[config.mk]
export PLATFORM = asap7
export DESIGN_NAME = traffic_intersection_ctrl
export DESIGN_NICKNAME = d
export VERILOG_FILES = /design/src/rtl/traffic_pkg.sv /design/src/rtl/ped_debounce.sv /design/src/rtl/traffic_intersection_ctrl.sv
export SDC_FILE = /design/constraint.sdc
export NUM_CORES = 1
export LEC_CHECK = 0
export BUFFER_PORTS_ARGS = -buffer_cell BUFx2_ASAP7_75t_R
export CAP_MARGIN = 10
export CORE_UTILIZATION = 55
export CORNER = BC
export DETAILED_ROUTE_END_ITERATION = 7
export PLACE_DENSITY_LB_ADDON = 0.05
export SYNTH_ARGS = -nofsm -noshare
export SYNTH_HDL_FRONTEND = slang
export SYNTH_HIERARCHICAL = 1
export SYNTH_MINIMUM_KEEP_SIZE = 0
export SYNTH_SLANG_ARGS = --single-unit
[constraint.sdc]
# times in ps, capacitances in fF
create_clock -name clk -period 450 [get_ports clk]
set_input_delay 22.5 -clock clk [delete_from_list [all_inputs] [get_ports clk]]
set_output_delay 22.5 -clock clk [all_outputs]
set_load 0.5 [all_outputs]
[src/rtl/traffic_pkg.sv]
`default_nettype none
// ============================================================================
// Module      : traffic_pkg
// Description : Shared state encoding, default timing constants and helpers
//               for the traffic intersection controller.
// Revision    : 1.0 - initial release
// ============================================================================
package traffic_pkg;

  // Controller states; 3-bit explicit encoding.
  typedef enum logic [2:0] {
    ST_IDLE        = 3'd0,
    ST_ALL_RED     = 3'd1,
    ST_RED_YELLOW  = 3'd2,
    ST_GREEN       = 3'd3,
    ST_GREEN_BLINK = 3'd4,
    ST_YELLOW      = 3'd5
  } state_t;

  // Default timing (in 10 Hz ticks unless noted).
  localparam int c_num_phases     = 2;
  localparam int c_tw             = 8;
  localparam int c_t_red_yellow   = 10;
  localparam int c_t_min_green    = 40;
  localparam int c_t_green        = 150;
  localparam int c_t_green_blink  = 40;
  localparam int c_t_yellow       = 30;
  localparam int c_t_all_red      = 20;
  localparam int c_blink_ticks    = 5;
  localparam int c_debounce_ticks = 50;  // in 1 kHz deb_tick samples

  // States in which the blink generator runs.
  function automatic logic is_blink_state(input state_t s);
    return (s == ST_IDLE) || (s == ST_GREEN_BLINK);
  endfunction

endpackage
`default_nettype wire

[src/rtl/ped_debounce.sv]
`default_nettype none
// ============================================================================
// Module      : ped_debounce
// Description : Synchronises a raw pedestrian button, debounces it on the
//               deb_tick strobe and latches the resulting demand until it is
//               cleared by the controller.
// Revision    : 1.0 - initial release
// ============================================================================
module ped_debounce
  import traffic_pkg::*;
#(
  parameter int DEBOUNCE_TICKS = c_debounce_ticks
) (
  input  logic clk,
  input  logic rst,
  input  logic i_deb_tick,
  input  logic i_ped_req,
  input  logic i_clr,
  output logic o_latched
);

  localparam int CW = $clog2(DEBOUNCE_TICKS + 1);
  localparam logic [CW-1:0] c_cnt_last = CW'(DEBOUNCE_TICKS - 1);
  localparam logic [CW-1:0] c_cnt_sat  = CW'(DEBOUNCE_TICKS);

  logic [1:0]    r_sync;
  logic [CW-1:0] r_cnt;
  logic          r_latched;
  logic          w_set;

  // The count saturates one above the trigger value so a held button latches
  // only once per press, even after the controller has cleared the demand.
  assign w_set     = i_deb_tick && r_sync[1] && (r_cnt == c_cnt_last);
  assign o_latched = r_latched;

  // Two-flop synchroniser for the asynchronous button input.
  always_ff @(posedge clk) begin
    if (rst) begin
      r_sync <= 2'b00;
    end else begin
      r_sync <= {r_sync[0], i_ped_req};
    end
  end

  // Consecutive-sample counter and demand latch; clear has priority over set.
  always_ff @(posedge clk) begin
    if (rst) begin
      r_cnt     <= '0;
      r_latched <= 1'b0;
    end else begin
      if (i_deb_tick) begin
        if (!r_sync[1]) begin
          r_cnt <= '0;
        end else if (r_cnt != c_cnt_sat) begin
          r_cnt <= r_cnt + CW'(1);
        end
      end
      if (i_clr) begin
        r_latched <= 1'b0;
      end else if (w_set) begin
        r_latched <= 1'b1;
      end
    end
  end

endmodule
`default_nettype wire

[src/rtl/traffic_intersection_ctrl.sv]
`default_nettype none
// ============================================================================
// Module      : traffic_intersection_ctrl
// Description : Multi-phase intersection controller with fixed or actuated
//               phase rotation, pedestrian demand, emergency preemption and a
//               flashing-yellow standby mode. All lamp outputs are registered.
// Revision    : 1.0 - initial release
// ============================================================================
module traffic_intersection_ctrl
  import traffic_pkg::*;
#(
  parameter  int NUM_PHASES     = c_num_phases,
  parameter  int TW             = c_tw,
  parameter  int T_RED_YELLOW   = c_t_red_yellow,
  parameter  int T_MIN_GREEN    = c_t_min_green,
  parameter  int T_GREEN        = c_t_green,
  parameter  int T_GREEN_BLINK  = c_t_green_blink,
  parameter  int T_YELLOW       = c_t_yellow,
  parameter  int T_ALL_RED      = c_t_all_red,
  parameter  int BLINK_TICKS    = c_blink_ticks,
  parameter  int DEBOUNCE_TICKS = c_debounce_ticks,
  localparam int PW             = (NUM_PHASES > 1) ? $clog2(NUM_PHASES) : 1
) (
  input  logic                  clk,
  input  logic                  rst,
  input  logic                  tick,
  input  logic                  deb_tick,
  input  logic                  enable,
  input  logic                  actuated,
  input  logic [NUM_PHASES-1:0] car_req,
  input  logic [NUM_PHASES-1:0] ped_req,
  input  logic                  preempt,
  input  logic [PW-1:0]         preempt_phase,
  output logic [NUM_PHASES-1:0] car_red,
  output logic [NUM_PHASES-1:0] car_yellow,
  output logic [NUM_PHASES-1:0] car_green,
  output logic [NUM_PHASES-1:0] ped_red,
  output logic [NUM_PHASES-1:0] ped_green,
  output logic [NUM_PHASES-1:0] ped_latched,
  output logic [PW-1:0]         active_phase,
  output logic [TW-1:0]         remaining
);

  localparam int BW = (BLINK_TICKS > 1) ? $clog2(BLINK_TICKS) : 1;

  localparam logic [TW-1:0] c_last_ry  = TW'(T_RED_YELLOW - 1);
  localparam logic [TW-1:0] c_last_min = TW'(T_MIN_GREEN - 1);
  localparam logic [TW-1:0] c_last_g   = TW'(T_GREEN - 1);
  localparam logic [TW-1:0] c_last_gb  = TW'(T_GREEN_BLINK - 1);
  localparam logic [TW-1:0] c_last_y   = TW'(T_YELLOW - 1);
  localparam logic [TW-1:0] c_last_ar  = TW'(T_ALL_RED - 1);
  localparam logic [BW-1:0] c_blink_last = BW'(BLINK_TICKS - 1);
  localparam logic [PW-1:0] c_phase_max  = PW'(NUM_PHASES - 1);

  // Final counter value of each timed state; IDLE reports zero.
  function automatic logic [TW-1:0] f_last(input state_t s);
    case (s)
      ST_ALL_RED:     return c_last_ar;
      ST_RED_YELLOW:  return c_last_ry;
      ST_GREEN:       return c_last_g;
      ST_GREEN_BLINK: return c_last_gb;
      ST_YELLOW:      return c_last_y;
      default:        return '0;
    endcase
  endfunction

  state_t                r_state, w_state_nxt;
  logic [TW-1:0]         r_cnt, w_cnt_nxt;
  logic [PW-1:0]         r_phase, w_phase_nxt, w_phase_inc, w_phase_sel;
  logic                  r_blink, w_blink_nxt;
  logic [BW-1:0]         r_blink_cnt, w_blink_cnt_nxt;
  logic [NUM_PHASES-1:0] w_demand, w_self, w_ped_clr;
  logic                  w_preempt_valid, w_preempt_other, w_preempt_hold;
  logic                  w_other_demand, w_timer_last, w_min_done, w_found;
  logic                  w_green_entry;
  int                    w_idx;

  logic [NUM_PHASES-1:0] w_car_red, w_car_yellow, w_car_green;
  logic [NUM_PHASES-1:0] w_ped_red, w_ped_green;
  logic [TW-1:0]         w_rem_nxt;
  logic [NUM_PHASES-1:0] r_car_red, r_car_yellow, r_car_green;
  logic [NUM_PHASES-1:0] r_ped_red, r_ped_green;
  logic [TW-1:0]         r_remaining;

  // Demand from detectors and latched pedestrian calls, excluding the served phase.
  assign w_demand        = car_req | ped_latched;
  assign w_self          = NUM_PHASES'(1) << r_phase;
  assign w_other_demand  = actuated && (|(w_demand & ~w_self));
  assign w_preempt_valid = preempt && (int'(preempt_phase) < NUM_PHASES);
  assign w_preempt_other = w_preempt_valid && (preempt_phase != r_phase);
  assign w_preempt_hold  = w_preempt_valid && (preempt_phase == r_phase);
  assign w_timer_last    = (r_cnt == f_last(r_state));
  assign w_min_done      = (r_cnt >= c_last_min);

  // Phase to serve after the coming all-red: preemption, then demand search, then rotation.
  always_comb begin
    w_phase_inc = (r_phase == c_phase_max) ? '0 : r_phase + PW'(1);
    w_phase_sel = w_phase_inc;
    w_found     = 1'b0;
    w_idx       = 0;
    if (actuated) begin
      for (int k = 1; k <= NUM_PHASES; k++) begin
        w_idx = int'(r_phase) + k;
        if (w_idx >= NUM_PHASES) w_idx = w_idx - NUM_PHASES;
        if (!w_found && w_demand[w_idx]) begin
          w_found     = 1'b1;
          w_phase_sel = PW'(w_idx);
        end
      end
    end
    if (w_preempt_valid) w_phase_sel = preempt_phase;
  end

  // Next-state, tick counter and phase pointer; timed transitions only on tick.
  always_comb begin
    w_state_nxt = r_state;
    w_cnt_nxt   = r_cnt;
    w_phase_nxt = r_phase;
    if (!enable) begin
      w_state_nxt = ST_IDLE;
      w_cnt_nxt   = '0;
      w_phase_nxt = '0;
    end else if (tick) begin
      case (r_state)
        ST_IDLE: begin
          w_state_nxt = ST_ALL_RED;
          w_cnt_nxt   = '0;
          w_phase_nxt = '0;
        end
        ST_ALL_RED: begin
          if (w_timer_last) begin
            w_state_nxt = ST_RED_YELLOW;
            w_cnt_nxt   = '0;
          end else begin
            w_cnt_nxt = r_cnt + TW'(1);
          end
        end
        ST_RED_YELLOW: begin
          if (w_timer_last) begin
            w_state_nxt = ST_GREEN;
            w_cnt_nxt   = '0;
          end else begin
            w_cnt_nxt = r_cnt + TW'(1);
          end
        end
        ST_GREEN: begin
          if (w_preempt_other) begin
            w_state_nxt = ST_YELLOW;
            w_cnt_nxt   = '0;
          end else if (w_preempt_hold) begin
            // Hold green for the emergency vehicle; counter parks at the maximum.
            if (!w_timer_last) w_cnt_nxt = r_cnt + TW'(1);
          end else if (w_min_done && w_other_demand) begin
            w_state_nxt = ST_GREEN_BLINK;
            w_cnt_nxt   = '0;
          end else if (w_timer_last) begin
            // Actuated mode with nobody waiting rests in green.
            if (!actuated || w_other_demand) begin
              w_state_nxt = ST_GREEN_BLINK;
              w_cnt_nxt   = '0;
            end
          end else begin
            w_cnt_nxt = r_cnt + TW'(1);
          end
        end
        ST_GREEN_BLINK: begin
          if (w_preempt_other || w_timer_last) begin
            w_state_nxt = ST_YELLOW;
            w_cnt_nxt   = '0;
          end else begin
            w_cnt_nxt = r_cnt + TW'(1);
          end
        end
        ST_YELLOW: begin
          if (w_timer_last) begin
            w_state_nxt = ST_ALL_RED;
            w_cnt_nxt   = '0;
            w_phase_nxt = w_phase_sel;
          end else begin
            w_cnt_nxt = r_cnt + TW'(1);
          end
        end
        default: begin
          w_state_nxt = ST_IDLE;
          w_cnt_nxt   = '0;
          w_phase_nxt = '0;
        end
      endcase
    end
  end

  // Blink generator: runs while staying in a blink state, cleared whenever leaving one.
  always_comb begin
    w_blink_nxt     = r_blink;
    w_blink_cnt_nxt = r_blink_cnt;
    if (!is_blink_state(w_state_nxt)) begin
      w_blink_nxt     = 1'b0;
      w_blink_cnt_nxt = '0;
    end else if (tick && is_blink_state(r_state)) begin
      if (r_blink_cnt == c_blink_last) begin
        w_blink_nxt     = ~r_blink;
        w_blink_cnt_nxt = '0;
      end else begin
        w_blink_cnt_nxt = r_blink_cnt + BW'(1);
      end
    end
  end

  // Lamp decode from the next state so the registered lamps line up with it.
  always_comb begin
    w_car_red    = '0;
    w_car_yellow = '0;
    w_car_green  = '0;
    w_ped_red    = '0;
    w_ped_green  = '0;
    if (w_state_nxt == ST_IDLE) begin
      w_car_yellow = {NUM_PHASES{w_blink_nxt}};
    end else begin
      w_car_red = '1;
      for (int p = 0; p < NUM_PHASES; p++) begin
        if (PW'(p) == w_phase_nxt) begin
          case (w_state_nxt)
            ST_RED_YELLOW: w_car_yellow[p] = 1'b1;
            ST_GREEN: begin
              w_car_red[p]   = 1'b0;
              w_car_green[p] = 1'b1;
              w_ped_green[p] = 1'b1;
            end
            ST_GREEN_BLINK: begin
              w_car_red[p]   = 1'b0;
              w_car_green[p] = w_blink_nxt;
              w_ped_green[p] = w_blink_nxt;
            end
            ST_YELLOW: begin
              w_car_red[p]    = 1'b0;
              w_car_yellow[p] = 1'b1;
            end
            default: ;
          endcase
        end
      end
      w_ped_red = ~w_ped_green;
    end
  end

  assign w_rem_nxt = f_last(w_state_nxt) - w_cnt_nxt;

  // Controller state and registered outputs.
  always_ff @(posedge clk) begin
    if (rst) begin
      r_state      <= ST_IDLE;
      r_cnt        <= '0;
      r_phase      <= '0;
      r_blink      <= 1'b0;
      r_blink_cnt  <= '0;
      r_car_red    <= '0;
      r_car_yellow <= '0;
      r_car_green  <= '0;
      r_ped_red    <= '0;
      r_ped_green  <= '0;
      r_remaining  <= '0;
    end else begin
      r_state      <= w_state_nxt;
      r_cnt        <= w_cnt_nxt;
      r_phase      <= w_phase_nxt;
      r_blink      <= w_blink_nxt;
      r_blink_cnt  <= w_blink_cnt_nxt;
      r_car_red    <= w_car_red;
      r_car_yellow <= w_car_yellow;
      r_car_green  <= w_car_green;
      r_ped_red    <= w_ped_red;
      r_ped_green  <= w_ped_green;
      r_remaining  <= w_rem_nxt;
    end
  end

  // A phase's pedestrian call is served when its green starts; standby drops all calls.
  assign w_green_entry = (w_state_nxt == ST_GREEN) && (r_state != ST_GREEN);

  generate
    for (genvar g = 0; g < NUM_PHASES; g++) begin : g_ped
      assign w_ped_clr[g] = !enable || (w_green_entry && (w_phase_nxt == PW'(g)));

      ped_debounce #(
        .DEBOUNCE_TICKS (DEBOUNCE_TICKS)
      ) u_ped_debounce (
        .clk        (clk),
        .rst        (rst),
        .i_deb_tick (deb_tick),
        .i_ped_req  (ped_req[g]),
        .i_clr      (w_ped_clr[g]),
        .o_latched  (ped_latched[g])
      );
    end
  endgenerate

  assign car_red      = r_car_red;
  assign car_yellow   = r_car_yellow;
  assign car_green    = r_car_green;
  assign ped_red      = r_ped_red;
  assign ped_green    = r_ped_green;
  assign active_phase = r_phase;
  assign remaining    = r_remaining;

endmodule
`default_nettype wire

==> impl_metrics.ini <==
[yosys]
syn_area_um2 = 52.4
yosys_warnings = 34
synth_cells = 433
syn-num-nets = 446
ys_seq_area_share_pct = 27.8
async_reset_ff_share_pct = 0
synth_cell_type_count = 45
ys_ff_latch = 50
syn_area_per_cell_um2 = 0.121
synthFlopType = DFFHQNx1

[final_layout]
nets = 474
fill_cells = 496
regArea_um2 = 14.6
multi_input_area_um2 = 33.3
insertedDiodeCount = 0
layout-drive-gt1-share_pct = 37.2
area_growth_pct = 7.49
final_util_pct = 61.3

[timing]
finalSetupViolations = 0
fmax_ghz = 2.41
whs_ps = 5.51
slew_violations = 0
finalWorstSetupSlack_ps = 35.7
relSlewSlack_pct = 73.8
finalHoldViolCount = 0
tightest_slew_ps = 84.0
min_period_over_period_pct = 92.1
grt_setup_unrepaired = false
min_period_ps = 414
setup-tns-final_ps = 0
clock_skew_ps = 6.39

[floorplan]
die_area_um2 = 138
fp.dieH_um = 11.8
io_pins = 33
start_util_pct = 57.0
core_area_um2 = 91.9
fp.dieW_um = 11.8
placement_rows = 35

[cts]
cts_tree = built
postCtsSetupBuffers = 0
clkLatencyLatePin_ps = 46
root_buffer = BUFx2
clk_path_buf_depth = 2
path_clk_slew_ps = 41
htree_num_levels = 2
cts_buffers = 5
cts_sinks = 50

[routing]
initialDrtViolationCount = 91
wl_per_cell_um = 1.77
detail-route-antenna-nets = 0
route.detailed.drc = 0
routed_wl_um = 942
firstDrtPassIters = 3
vias_per_cell = 7.19
vias = 3823

[global_route]
grt_max_degree = 19
grt_pass1_wl_um = 1550
grt_overflow = 0
grt_pass1_vias = 3447
grtUsageTotal_pct = 8.36

[setup_path]
critical_path_class = reg -> reg
worstSetupEndpoint = remaining[6]$_SDFF_PP0_
regToRegEndpoint = remaining[6]$_SDFF_PP0_
startpoint_type = flop
reg2reg_from = r_state[2]$_SDFF_PP0_
crit_required_ps = 487
r2r_cells = 15
endpoint_kind = flop
worstPathArrival_ps = 451
startpoint = r_state[2]$_SDFF_PP0_
critPathMaxFanout = 13
ff2ff_setup_slack_ps = 36

[place]
portBuffers = 32
post-place-ws_ps = 40.8
place_hpwl_um = 733
place.gp.congestion = 0.552

[power]
vdd_drop_max_mv = 1.71
leakage_nw = 35.7
pwr_density_cell_nw_per_um2 = 6230

[outcome]
status = finished clean

[flow_run]
maxCapViolCount = 0

[worst_hold_path]
hold_class = in -> reg
## through the flow
step | std cells | instance area, um^2 | power (W)
floorplan | 433 | 52.4 | 0.000256
global placement | 520 | 55.3 | 0.000267
detailed placement | 520 | 55.3 | 0.000268
CTS | 532 | 56.3 | 0.000353
global route | 532 | 56.3 | 0.000362
finish | 532 | 56.3 | 0.000351
## final cells by class
class / count / share of cell area (%)
repair buffers: 41 / 5.44
inverters: 59 / 4.69
clock inverters: 3 / 0.621
well taps: 70 / 3.63
flip-flops and latches: 50 / 25.9
clock buffers: 5 / 0.647
multi-input cells: 304 / 59.1
## critical path, cell delays in order, from the launching register on
cell and delay, ps:
DFFHQNx1 74, INVx3 24, AND5x1 32, OA31x2 22, OAI22x1 22, OA31x2 24, AO22x1 25, OA211x2 32
OA21x2 20, INVx1 14, FAx1 21, AO31x2 22, AOI211x1 11, OA31x2 26, XNOR2x1 16, AND2x4 15
## registers in the layout (all words and copies together) (netlist names)
name and flops:
r_blink_cnt 3, r_blink 1, g_ped.u_ped_debounce/r_sync 4, g_ped.u_ped_debounce/o_latched 2
active_phase 1, car_green 2, car_red 2, ped_red 2
r_cnt 8, r_state 3, g_ped.u_ped_debounce/r_cnt 12, car_yellow 2
remaining 8
## power by group
group	internal (W)	switching (W)
clock network	0.0000232	0.0000649
registers	0.000174	0.00000375
logic	0.0000401	0.0000449
## synthesized netlist by cell type (3+ instances only)
cell	instances	share of area (%)
DFFHQNx1	50	28
OA211x2	17	3.8
AOI211x1	4	1.3
INVx1	56	4.7
XNOR2x2	6	1.8
OAI21x1	12	2.7
AOI21x1	7	1.6
AO32x1	10	2.2
OR3x1	13	2.2
XOR2x2	9	2.8
OR2x2	7	1.2
NAND2x1	13	2.2
AO21x1	32	5.3
BUFx6f	5	1.4
OA21x2	26	5.1
AND4x1	9	1.8
AND3x1	26	4.3
NAND3x1	5	1.5
AND2x2	35	5.8
AND2x4	3	0.83
OR4x1	9	1.8
AOI22x1	3	0.83
OR5x1	4	0.89
OA31x2	7	2.9
NOR2x1	26	4.3
BUFx2	12	1.7
## placed cells by master, fill, tap and decap left out, types with 2 or more instances in the layout
master and n:
AND2x2 35, AND2x4 3, AND3x1 26, AND4x1 9, AND5x1 2, AO211x2 2
AO21x1 32, AO22x1 2, AO32x1 10, AOI211x1 4, AOI21x1 7, AOI221x1 2
AOI22x1 3, BUFx2 41, BUFx3 5, DFFHQNx1 50, INVx1 56, INVx2 2
INVx5 2, NAND2x1 13, NAND3x1 5, NOR2x1 26, NOR3x1 2, OA211x2 17
OA21x2 26, OA31x2 7, OAI21x1 12, OR2x2 7, OR3x1 13, OR3x2 2
OR4x1 9, OR5x1 4, XNOR2x2 6, XOR2x2 9
## logic make-up after synthesis
kind of cell,synth area share [%]
adders and majority gates,0.390
and+or+nand+nor,28.8
buffers and inverters,8.66
AOI/OAI and AO/OA,29.4
DFF,27.8
xor gates and xnor gates,4.93
## worst min-delay path by stage
| stage | startpoint | slack [ps] | cells after the start | to |
|---|---|---|---|---|
| global placement | g_ped[1].u_ped_debounce/r_sync[0]$_SDFF_PP0_ | 33 | 1 | g_ped[1].u_ped_debounce/r_sync[1]$_SDFF_PP0_ |
| CTS | enable | 3 | 2 | r_state[2]$_SDFF_PP0_ |
| global route | enable | 1 | 2 | r_state[2]$_SDFF_PP0_ |
| finish | enable | 6 | 2 | r_state[2]$_SDFF_PP0_ |
| floorplan | rst | 18 | 1 | g_ped[0].u_ped_debounce/r_sync[1]$_SDFF_PP0_ |
| detailed placement | g_ped[1].u_ped_debounce/r_sync[0]$_SDFF_PP0_ | 34 | 1 | g_ped[1].u_ped_debounce/r_sync[1]$_SDFF_PP0_ |
## metal layers
| metal | track usage, % | routed length, um | part of all wire [%] |
|---|---|---|---|
| M5 | 1.82 | 23 | 2.4 |
| M4 | 1.78 | 72 | 7.6 |
| M3 | 17.4 | 466 | 49 |
| M6 | 0 | 0 | 0 |
| M2 | 19.5 | 379 | 40 |
| M7 | 0 | 0 | 0 |
## repair_timing
item                                   CTS  global route
gates resized for setup                  0             0
hold buffers                             4             0
endpoints found under the hold margin    2             0
Power figures use the tool's default switching activity.
